--- config.mk ---
export PLATFORM = ihp-sg13g2
export DESIGN_NAME = control_seq
export DESIGN_NICKNAME = d
export VERILOG_FILES = /design/src/rtl/control_seq.sv
export SDC_FILE = /design/constraint.sdc
export NUM_CORES = 1
export LEC_CHECK = 0
export BUFFER_PORTS_ARGS = -buffer_cell sg13g2_buf_2
export CAP_MARGIN = 5
export CORE_AREA = 20 20 83 86
export CTS_CLUSTER_SIZE = 6
export DETAILED_ROUTE_END_ITERATION = 8
export DIE_AREA = 0 0 103 106
export PLACE_DENSITY = 0.63
export SLEW_MARGIN = 5
export SYNTH_ARGS = -nofsm -noshare
export SYNTH_HDL_FRONTEND = slang
export SYNTH_SLANG_ARGS = --single-unit
--- constraint.sdc ---
create_clock -name clk -period 1.1 [get_ports clk]
set_input_delay 0 -clock clk [delete_from_list [all_inputs] [get_ports clk]]
set_output_delay 0 -clock clk [all_outputs]
set_load 0.05 [all_outputs]
--- src/rtl/control_seq.sv ---
// Sequential CPU control unit: latches instructions from fetch, steps multi-cycle
// instructions, stalls on memory, and owns the carry and interrupt-enable flags.
module control_seq #(
    parameter int IW       = 8,
    parameter int LONG_CYC = 2,
    parameter int CW       = (LONG_CYC > 1) ? $clog2(LONG_CYC) : 1
) (
    input  logic          clk,
    input  logic          rst,
    input  logic [IW-1:0] inst,
    input  logic          inst_valid,
    output logic          inst_ready,
    input  logic          mem_ready,
    input  logic          carry_in,
    input  logic          irq,
    output logic          irq_ack,
    output logic          ie,
    output logic          carry_q,
    output logic [CW-1:0] cycle,
    output logic          retire,
    output logic          M,
    output logic          MW,
    output logic          MC,
    output logic          J,
    output logic          LJ,
    output logic          CLI,
    output logic          LJR,
    output logic          RD,
    output logic          WR,
    output logic          WA,
    output logic          WC,
    output logic          ISP,
    output logic          S,
    output logic          Y,
    output logic [1:0]    RS,
    output logic [3:0]    ALU
);

    // Fetch handshake: an instruction transfers on a cycle where inst_valid and
    // inst_ready are both high; inst_ready is high when idle or when the current
    // instruction retires, so back-to-back instructions lose no cycle.
    typedef enum logic {IDLE = 1'b0, EXEC = 1'b1} state_t;

    state_t        state_q, state_d;
    logic [7:0]    ir_q, ir_d;
    logic [CW-1:0] cycle_q, cycle_d;
    logic          carry_d;
    logic          ie_q, ie_d;

    logic          exec, last, stall, accept, ie_post;
    logic          simple, lj_raw, isalu;
    logic [CW-1:0] ncyc_m1;
    logic          unused_inst;

    assign unused_inst = ^inst;

    assign exec    = (state_q == EXEC);
    assign ncyc_m1 = ir_q[7] ? CW'(LONG_CYC - 1) : '0;
    assign last    = (cycle_q == ncyc_m1);

    // Strobes are decoded from IR and cycle only, never from the inst input.
    assign simple = (ir_q[7:5] == 3'b000);
    assign lj_raw = simple & ir_q[4] & ~ir_q[3];
    assign isalu  = (ir_q[7:6] == 2'b01) | ((ir_q[7:5] == 3'b110) & last);

    assign LJ  = exec & lj_raw;
    assign CLI = exec & lj_raw & ir_q[1];
    assign LJR = exec & lj_raw & ir_q[2];
    assign RD  = exec & simple & ~ir_q[4] & ir_q[2];
    assign WR  = exec & simple & ~ir_q[4] & ir_q[3];
    assign MC  = exec & ir_q[7] & (cycle_q == '0);
    assign M   = exec & (ir_q[7:6] == 2'b10) & last;
    assign MW  = M & ir_q[5];
    assign J   = exec & (ir_q[7:5] == 3'b111) & last & ~(ir_q[4] & carry_q);
    assign ISP = exec & (ir_q[7:5] == 3'b001);
    assign WA  = (M & ~ir_q[5]) | (exec & isalu & ~(ir_q[4] & ~ir_q[3]));
    assign WC  = exec & ir_q[4] & (isalu | (ir_q[7:5] == 3'b001));
    assign ALU = exec ? {(ir_q[6] ? ir_q[3] : ~ir_q[7]), ir_q[2:0] & {3{ir_q[6]}}} : 4'h0;
    assign S   = ir_q[4];
    assign Y   = ir_q[5];
    assign RS  = ir_q[1:0];

    assign stall      = M & ~mem_ready;
    assign retire     = exec & last & ~stall;
    assign inst_ready = ~exec | retire;
    assign accept     = inst_valid & inst_ready;

    // A retiring CLI clears ie before the interrupt check, so it blocks the ack.
    assign ie_post = CLI ? 1'b0 : (LJR ? 1'b1 : ie_q);
    assign irq_ack = retire & ie_post & irq;

    assign ie    = ie_q;
    assign cycle = cycle_q;

    always_comb begin
        state_d = state_q;
        ir_d    = ir_q;
        cycle_d = cycle_q;
        carry_d = carry_q;
        ie_d    = ie_q;
        if (retire) begin
            if (WC) carry_d = carry_in;
            ie_d = irq_ack ? 1'b0 : ie_post;
        end
        if (accept) begin
            state_d = EXEC;
            ir_d    = inst[7:0];
            cycle_d = '0;
        end else if (exec) begin
            if (retire) begin
                state_d = IDLE;
                cycle_d = '0;
            end else if (!last && !stall) begin
                cycle_d = cycle_q + CW'(1);
            end
        end
    end

    always_ff @(posedge clk) begin
        if (rst) begin
            state_q <= IDLE;
            ir_q    <= 8'h00;
            cycle_q <= '0;
            carry_q <= 1'b0;
            ie_q    <= 1'b0;
        end else begin
            state_q <= state_d;
            ir_q    <= ir_d;
            cycle_q <= cycle_d;
            carry_q <= carry_d;
            ie_q    <= ie_d;
        end
    end

endmodule
==> summary.md, run 1 <==
| Metric | Value |
|---|---|
| PnR worst setup slack | `0.06341 ns` |
| CTS tree | `built` |
| Seq cells post-synth | `12` |
| Netlist cell types | `24` |
| Die Area | `around 11000 µm²` |
| Tcrit/Tclk final | `0.9424` |
| Top Ports | `40` |
| Reg clk slew, reported paths | `0.07 ns` |
| Leak | `~120 nW` |
| Postcts setup bufs | `0` |
| Detail Route Antenna Nets | `0` |
| Synthesis Warnings | `1` |
| Largest net degree at the start of global routing | `9` |
| ANT cells | `0` |
| Die Ht | `106 µm` |
| Clock buffers created by TritonCTS | `3` |
| Drt pass-1 iters | `4` |
| Die X | `103 µm` |
| Crit path DAT | `between 1 and 1.5 ns` |
| Reg2reg start | `ir_q[5]` |
| GR Util All Layers | `0.04672` |
| Reg2reg end | `carry_q` |
| Layout cell share with drive strength beyond 1 | `0.3822` |
| Worst reg-to-reg setup slack | `0.12 ns` |
| Input/output buffers | `39` |
| Clock tree buffer depth | `2` |
| Worst Reg-to-Reg Cells | `4` |
| Placed wire-length estimate | `2.932 mm` |
| Post-Syn Area per Cell | `14.66 µm²` |
| Number of global-route vias before repair | `848` |
| Startpoint types | `register` |
| Per-cell routed wire length | `22.97 µm` |
| Min-delay worst type | `input pin to register` |
| Clock H-tree levels | `1` |
| Worst slack, placed | `0.1745 ns` |
| Total number of vias | `roughly 800` |
| Hold Crit Endpoint | `exec` |
| Max-fanout violation count | `0` |
| Post-synthesis cell count | `100` |
| RD Place Congestion | `0.5315` |
| Total Wirelength | `3.607 mm` |
| Maximum VDD drop | `5.281 mV` |
| Skew-Pair Late Insertion Delay | `0.17 ns` |
| Final Util | `0.5346` |
| Total number of tap cells | `0` |
| Crit end category | `output pin` |
| GR Overflow Total | `0` |
| Hold wc startpoint | `rst` |
| Clock Sink Count | `12` |
| Final hold viol count | `0` |
| Hold Path Depth | `2` |
| Outcome | `complete, no violations` |
| Worst clock skew | `0.002848 ns` |
| Max-slew headroom | `0.8801` |
| Req. time, crit path | `between 1 and 1.5 ns` |
| Tmin final | `1.037 ns` |
| First-pass GRT wire length | `about 5.5 mm` |
| Final setup fails | `0` |
| Finished Layout Cells | `157` |
| CTS root buffer | `buf_2` |
| Area Overhead vs Synth | `37.62%` |
| Critical path class | `register to output pin` |
| Initial antenna violation count | `0` |
| Final nets | `approximately 170` |
| DRC | `0` |
| Max_cap viols | `0` |
| Critical Path Fanout Max | `6` |
| Slew @ Worst Pin | `about 0.30 ns` |
| DR iter-0 viols | `between 50 and 60` |
| RSZ-0062 raised after global routing | `no` |
| Pwr per Cell Area | `479.4 nW/µm²` |
| Post-synthesis sequential area ratio | `0.4010` |
| Cell Rows | `16` |
| Post-placement cell count | `~150` |
| Cell area after synthesis | `1466 µm²` |
| Setup TNS | `0 ns` |
| Fmax | `0.9647 GHz` |
| Core box area | `3774 µm²` |
| Slew Viols, Final | `0` |
| Vias per cell | `5.083` |
| Initial Util | `0.3885` |
[final cells by class]
| cell class | instances | area [µm²] |
|---|---|---|
| inverters | 6 | 32.66 |
| repair buffers | 47 | 433.6 |
| tie cells | 12 | 87.09 |
| multi-input cells | 76 | 831.0 |
| flip-flops and latches | 12 | 598.8 |
| fillers | 243 | 1756 |
| clock buffers | 4 | 34.47 |
[power breakdown]
| group | internal, mW | switching [mW] |
|---|---|---|
| registers | 0.613 | 0.0173 |
| logic | 0.0768 | 0.100 |
| clock network | 0.0649 | 0.0947 |
[state kept, by name (all words and copies together) (netlist names)]
name and cells:
carry_q 1, cycle 1, exec 1, ie 1
ir_q 8
[critical path, cell delays in order, from the launching register on]
cell      delay (ns)
dfrbpq_2        0.24
nor2b_2         0.15
and3_2          0.18
a21oi_1         0.08
nor3_2          0.08
buf_4           0.15
[metal layers]
metal	share of wire	vias to the layer above	global-route usage	wire [µm]
Metal5	0	-	0	0
Metal2	0.57	344	0.1232	2073
Metal3	0.41	6	0.07143	1495
Metal1	-	448	-	-
Metal4	0.011	0	0	39
[worst max-delay path by stage]
stage               to  startpoint  cells past startpoint  slack (ns)
6_report       irq_ack     ir_q[4]                      5        0.06
3_3_place_gp   ir_q[5]     ir_q[6]                      5        0.17
3_5_place_dp   ir_q[1]     ir_q[7]                      5        0.17
4_1_cts             RD     ir_q[6]                      5       0.001
5_1_grt        irq_ack     ir_q[4]                      5       0.001
2_1_floorplan  carry_q     ir_q[5]                      4       -0.29
[cell families after synthesis]
family / after synthesis / synth area share
flops: 12 / 0.4010
buf+inv: 11 / 0.04703
mux: 8 / 0.09901
simple gates: 53 / 0.3317
compound gates: 15 / 0.1163
other cells: 1 / 0.004951
[cells in the mapped netlist]
cell type	count	area, µm²
nor2_1	7	50.80
nor3_1	3	27.22
and2_1	11	99.79
dfrbpq_1	12	587.9
and3_1	3	38.10
or3_1	1	12.70
tiehi	1	7.258
a22oi_1	1	10.85
nand2b_1	1	9.072
nand2_1	3	21.77
nand4_1	1	10.89
a21oi_1	6	54.43
inv_1	6	32.66
a21oi_2	2	29.03
o21ai_1	1	9.072
a21o_1	3	38.10
a221oi_1	2	29.03
mux2_1	8	145.2
nor2b_1	18	163.3
or2_1	1	9.072
and2_2	1	10.89
buf_1	5	36.29
nand3_1	2	18.14
and4_1	1	14.52
[through the flow]
step                power, mW  hold slack [ns]  cell area (µm²)
floorplan              0.7548           0.1093             1568
global placement       0.8100           0.1956             1943
detailed placement     0.8113           0.1857             1943
CTS                    0.9677          0.01100             2001
global route            1.008          0.01225             2018
finish                 0.9672          0.02000             2018
[layout by cell type (no fill, tap or decap), types with 2 or more instances in the layout]
| master | instances |
|---|---|
| buf_2 | 41 |
| nor2b_1 | 16 |
| tiehi | 12 |
| and2_1 | 11 |
| mux2_1 | 8 |
| buf_1 | 7 |
| nor2_1 | 6 |
| inv_1 | 6 |
| a21oi_1 | 6 |
| dfrbpq_1 | 6 |
| dfrbpq_2 | 6 |
| nand2_1 | 3 |
| nor2b_2 | 2 |
| nor3_2 | 2 |
| and3_1 | 2 |
| a221oi_1 | 2 |
| a21oi_2 | 2 |
| nand3_1 | 2 |
| a21o_1 | 2 |
| buf_4 | 2 |
[timing repair]
| item | in CTS | in global routing |
|---|---|---|
| endpoints found under the hold margin | 1 | 0 |
| hold buffers | 1 | 0 |
| endpoints found under the setup margin | 1 | 4 |
| resized for setup | 2 | 6 |
(Power assumes the default switching activity.)
==> run 2: changes to the inputs <==
--- a/config.mk
+++ b/config.mk
@@ -5,7 +5,7 @@
 export SDC_FILE = /design/constraint.sdc
 export NUM_CORES = 1
 export LEC_CHECK = 0
-export BUFFER_PORTS_ARGS = -buffer_cell sg13g2_buf_2
+export BUFFER_PORTS_ARGS = -buffer_cell sg13g2_buf_4
 export CAP_MARGIN = 5
 export CORE_AREA = 20 20 83 86
 export CTS_CLUSTER_SIZE = 6
==> constraint.sdc (replaced) <==
create_clock -name clk -period 1.1 [get_ports clk]
set_input_delay 0.055 -clock clk [delete_from_list [all_inputs] [get_ports clk]]
set_output_delay 0.055 -clock clk [all_outputs]
set_load 0.05 [all_outputs]
==> summary.md, run 2 (synthesized netlist as in run 1, its figures left out) <==
| Metric | Value |
|---|---|
| ANT cells | `0` |
| Final Util | `0.6087` |
| Register area | `598.8 µm²` |
| Finished Layout Cells | `165` |
| Detail Route Antenna Nets | `0` |
| Reg2reg start | `ir_q[6]` |
| Hold Crit Endpoint | `exec` |
| Max-slew headroom | `0.9113` |
| Post-placement cell count | `151` |
| Fmax | `0.9530 GHz` |
| Initial antenna violation count | `0` |
| Commonest non-fill, non-tap cell in the layout | `buf_4` |
| Most frequent cells in the layout | `buf_4, nor2b_1, buf_1, tiehi, and2_1` |
| RSZ-0062 raised after global routing | `yes` |
| Vias per cell | `5.006` |
| Setup TNS | `0 ns` |
| Max_cap viols | `0` |
| Total Wirelength | `3.724 mm` |
| Slew @ Worst Pin | `0.2224 ns` |
| Critical Path Fanout Max | `4` |
| Number of global-route vias before repair | `820` |
| CTS root buffer | `buf_2` |
| Area Overhead vs Synth | `56.68%` |
| DRC | `0` |
| Clock Sink Count | `12` |
| Core box area | `between 3000 and 4000 µm²` |
| Max-fanout violation count | `0` |
| Multi-input gate area | `834.6 µm²` |
| Critical path class | `register to output pin` |
| Max reg flops | `8` |
| Drt pass-1 iters | `4` |
| Cell Rows | `16` |
| Pwr per Cell Area | `between 400 and 500 nW/µm²` |
| Metal2 wire length | `1.998 mm` |
| Leak | `approximately 110 nW` |
| Per-cell routed wire length | `22.57 µm` |
| Placed wire-length estimate | `slightly above 3 mm` |
| Clock buffers created by TritonCTS | `3` |
| First-pass GRT wire length | `5.544 mm` |
| Clock tree buffer depth | `2` |
| Hold Path Depth | `2` |
| Die X | `103 µm` |
| Slowest-stage cell, CP | `dfrbpq_2` |
| Slew Viols, Final | `0` |
| Req. time, crit path | `1.04 ns` |
| Routed length on Metal3 | `1.615 mm` |
| Final hold viol count | `0` |
| GR Overflow Total | `0` |
| Largest net degree at the start of global routing | `9` |
| Min-delay worst type | `input pin to register` |
| Input/output buffers | `39` |
| Crit end category | `output pin` |
| Hold wc startpoint | `rst` |
| Largest Register | `ir_q` |
| Total number of vias | `826` |
| Skew-Pair Late Insertion Delay | `0.17 ns` |
| Top Ports | `40` |
| Clock H-tree levels | `1` |
| Reg2reg end | `ir_q[7]` |
| Crit path DAT | `slightly below 1 ns` |
| DR WL Metal4 | `110 µm` |
| Worst clock skew | `0.005082 ns` |
| Critical Path, Cell by Cell | `nor2b_2 -> and3_2 -> a21oi_1 -> nor3_2 -> buf_8` |
| CTS tree | `built` |
| Final setup fails | `0` |
| DR iter-0 viols | `51` |
| Tmin final | `about 1.0 ns` |
| Layout cell share with drive strength beyond 1 | `0.3758` |
| FILL cells | `between 200 and 250` |
| Worst Reg-to-Reg Cells | `6` |
| Worst reg-to-reg setup slack | `0.14 ns` |
| Largest stage delay, worst path | `0.21 ns` |
| GR Util All Layers | `0.04739` |
| Reg clk slew, reported paths | `0.07 ns` |
| RD Place Congestion | `0.5103` |
| Tcrit/Tclk final | `0.9540` |
| Initial Util | `0.3885` |
| Final nets | `180` |
| Tot Pwr | `993.2 µW` |
| Startpoint types | `register` |
| Maximum VDD drop | `4.345 mV` |
| Total number of tap cells | `0` |
| Die Area | `10920 µm²` |
| Die Ht | `about 110 µm` |
| Outcome | `complete, no violations` |
==> run 2: cell types whose count changed in the layout (fill, tap and decap cells not counted) <==
cell	before	now
buf_2	41	4
nor2b_2	2	3
dlygate4sd3_1	1	0
buf_8	0	2
nor2b_1	16	15
buf_4	2	38
buf_1	7	15
==> run 2: worst max-delay path by stage <==
stage / from / endpoint / slack, ns
floorplan: ir_q[5] / carry_q / -0.29
global placement: exec / carry_q / 0.13
detailed placement: ir_q[6] / irq_ack / 0.12
CTS: exec / MW / 0.008
global route: ir_q[4] / irq_ack / -0.01
finish: ir_q[4] / irq_ack / 0.05
==> run 2: where the power goes <==
part,total (mW),switching [mW],internal [mW]
logic,0.210,0.106,0.104
clock network,0.154,0.0889,0.0648
registers,0.630,0.0159,0.614
total,0.993,0.211,0.782
==> run 2: layout make-up <==
cell class | instances | share of cell area
inverter | 6 | 0.01422
timing repair buffer | 55 | 0.3088
sequential | 12 | 0.2607
clock buffer | 4 | 0.01501
tie | 12 | 0.03791
multi-input combinational | 76 | 0.3633
==> run 2: critical path: cells and delay by family, from the launching register on <==
| kind | cells | cell delay, ns |
|---|---|---|
| DFF | 1 | 0.21 |
| and+or+nand+nor | 3 | 0.42 |
| AOI/OAI and AO/OA | 1 | 0.08 |
| buffers and inverters | 1 | 0.12 |
==> run 2: timing repair <==
item / CTS / global route
pin swaps: 0 / 4
gates resized for setup: 7 / 4
setup endpoints to repair: 3 / 6
cloned: 0 / 0
hold buffers: 0 / 0
setup buffers: 1 / 9
==> run 2: per-layer routing <==
| layer | GRT usage | up-vias | share of wire |
|---|---|---|---|
| Metal5 | 0 | - | 0 |
| Metal4 | 0 | 0 | 0.030 |
| Metal3 | 0.07077 | 18 | 0.43 |
| Metal2 | 0.1274 | 347 | 0.54 |
| Metal1 | - | 461 | - |
==> run 2: per-stage QoR <==
stage / setup WS, ns / instance area (µm²) / hold WS [ns]
final: 0.05064 / 2297 / 0.04491
after global routing: -0.01130 / 2297 / 0.04329
after CTS: 0.008243 / 2224 / 0.04092
after detailed placement: 0.1174 / 2157 / 0.2268
after global placement: 0.1322 / 2157 / 0.2203
after floorplan: -0.2902 / 1568 / 0.1643
==> run 3: changes to the inputs <==
==> constraint.sdc (replaced) <==
create_clock -name clk -period 1.03 [get_ports clk]
set_input_delay 0.0515 -clock clk [delete_from_list [all_inputs] [get_ports clk]]
set_output_delay 0.0515 -clock clk [all_outputs]
set_load 0.05 [all_outputs]
==> summary.md, run 3 (synthesized netlist as in run 1, its figures left out) <==
| Metric | Value |
|---|---|
| Outcome | `finished with violations` |
| Failing checks | `setup timing` |
| ANT cells | `0` |
| Most frequent cells in the layout | `buf_4, buf_1, nor2b_1, tiehi` |
| Total number of tap cells | `0` |
| Initial Util | `0.3885` |
| Pwr per Cell Area | `441.9 nW/µm²` |
| Slew @ Worst Pin | `0.2016 ns` |
| Tcrit/Tclk final | `1.016` |
| Per-cell routed wire length | `approximately 23 µm` |
| Max_cap viols | `0` |
| Worst clock skew | `0.002659 ns` |
| Fmax | `0.9553 GHz` |
| Skew-Pair Late Insertion Delay | `0.17 ns` |
| Max-slew headroom | `0.9196` |
| Initial antenna violation count | `0` |
| Clock buffers created by TritonCTS | `3` |
| Commonest non-fill, non-tap cell in the layout | `buf_4` |
| RD Place Congestion | `0.5116` |
| Clock Sink Count | `12` |
| Setup TNS | `-0.01886 ns` |
| Tot Pwr | `1.080 mW` |
| Max-fanout violation count | `0` |
| Min-delay worst type | `input pin to register` |
| Startpoint types | `register` |
| Area Overhead vs Synth | `66.71%` |
| First-pass GRT wire length | `between 6 and 7 mm` |
| Layout cell share with drive strength beyond 1 | `0.4068` |
| Drt pass-1 iters | `4` |
| FILL cells | `between 200 and 250` |
| Crit path DAT | `1.00 ns` |
| GR Overflow Total | `0` |
| Placed wire-length estimate | `3.204 mm` |
| Cell Rows | `16` |
| Final setup fails | `2` |
| CTS root buffer | `buf_2` |
| Core box area | `between 3000 and 4000 µm²` |
| PnR worst setup slack | `-0.01679 ns` |
| Crit end category | `output pin` |
| Critical path class | `register to output pin` |
| Final hold viol count | `0` |
| CTS tree | `built` |
| Reg clk slew, reported paths | `~0.070 ns` |
| Dpl cell area | `2181 µm²` |
| Tmin final | `about 1.0 ns` |
| Total Wirelength | `4.012 mm` |
| Die X | `between 100 and 150 µm` |
| Slew Viols, Final | `0` |
| Input/output buffers | `39` |
| RSZ-0062 raised after global routing | `yes` |
| Clock H-tree levels | `1` |
| GR Util All Layers | `0.05221` |
| DRC | `0` |
| Max reg flops | `8` |
| Top Ports | `40` |
| Total number of vias | `865` |
| Die Area | `10920 µm²` |
| Detail Route Antenna Nets | `0` |
| Number of global-route vias before repair | `867` |
| Critical Path Fanout Max | `5` |
| Final nets | `~190` |
| Req. time, crit path | `0.98 ns` |
| Leak | `103.4 nW` |
| Clock tree buffer depth | `2` |
| DR iter-0 viols | `63` |
| Maximum VDD drop | `~7 mV` |
| Design area | `around 2400 µm²` |
| Largest net degree at the start of global routing | `9` |
| Vias per cell | `around 4.9` |
| Die Ht | `106 µm` |
| Largest Register | `ir_q` |
==> run 3: cell count changes in the layout (fill, tap and decap cells not counted) <==
cell | before | now
and2_1 | 11 | 9
nor2_2 | 1 | 2
nand2_1 | 3 | 1
buf_8 | 2 | 6
nand2_2 | 0 | 2
buf_1 | 15 | 22
nor2_1 | 6 | 5
and2_2 | 1 | 3
buf_4 | 38 | 34
buf_2 | 4 | 9
==> run 3: layout make-up <==
| class | count | area (µm²) | share of cell area |
|---|---|---|---|
| Clock buffer | 4 | 34.47 | 0.01411 |
| Inverter | 6 | 32.66 | 0.01336 |
| Multi-Input combinational cell | 76 | 849.1 | 0.3474 |
| Sequential cell | 12 | 598.8 | 0.2450 |
| Tie cell | 12 | 87.09 | 0.03563 |
| Timing Repair Buffer | 67 | 841.9 | 0.3445 |
==> run 3: report_power, final <==
group | total (mW) | switching, mW | internal (mW)
sequential | 0.671 | 0.0154 | 0.655
clock | 0.168 | 0.0983 | 0.0693
combinational | 0.242 | 0.121 | 0.120
total | 1.08 | 0.235 | 0.845
==> run 3: worst paths after layout <==
path	from	endpoint	slack, ns	cells after the start
setup / recovery	ir_q[7]	irq_ack	-0.02	5
hold / removal	carry_in	carry_q	0.06	3
setup reg to reg	ir_q[7]	ir_q[5]	0.05	6
hold reg to reg	ie	ie	0.32	2
==> run 3: per-layer routing <==
layer,routed length [µm],track usage,share of wire
Metal4,45,0,0.011
Metal3,1626,0.07406,0.41
Metal5,0,0,0
Metal2,2340,0.1457,0.58
==> run 3: critical path, stage by stage (launching register included) <==
cell and delay, ns:
dfrbpq_2 0.23, and2_2 0.12, a21o_2 0.13, nand3_1 0.12, nor3_2 0.11, buf_8 0.12
==> run 3: through the flow <==
stage	hold slack, ns	setup slack [ns]	util	std cells
after floorplan	0.1608	-0.3602	-	111
after global placement	0.2416	0.09754	0.5779	154
after detailed placement	0.2353	0.06100	0.5779	154
after CTS	0.04621	-0.03969	0.6135	167
after global routing	0.05808	-0.08403	0.6476	177
final	0.05579	-0.01679	0.6476	177
==> run 3: what timing repair did <==
action                     4_1_cts  5_1_grt
gates resized for setup         10       12
gates cloned                     0        0
setup buffers                    9       10
setup endpoints to repair        7       18
hold buffers                     0        0
pin swaps                        5       11
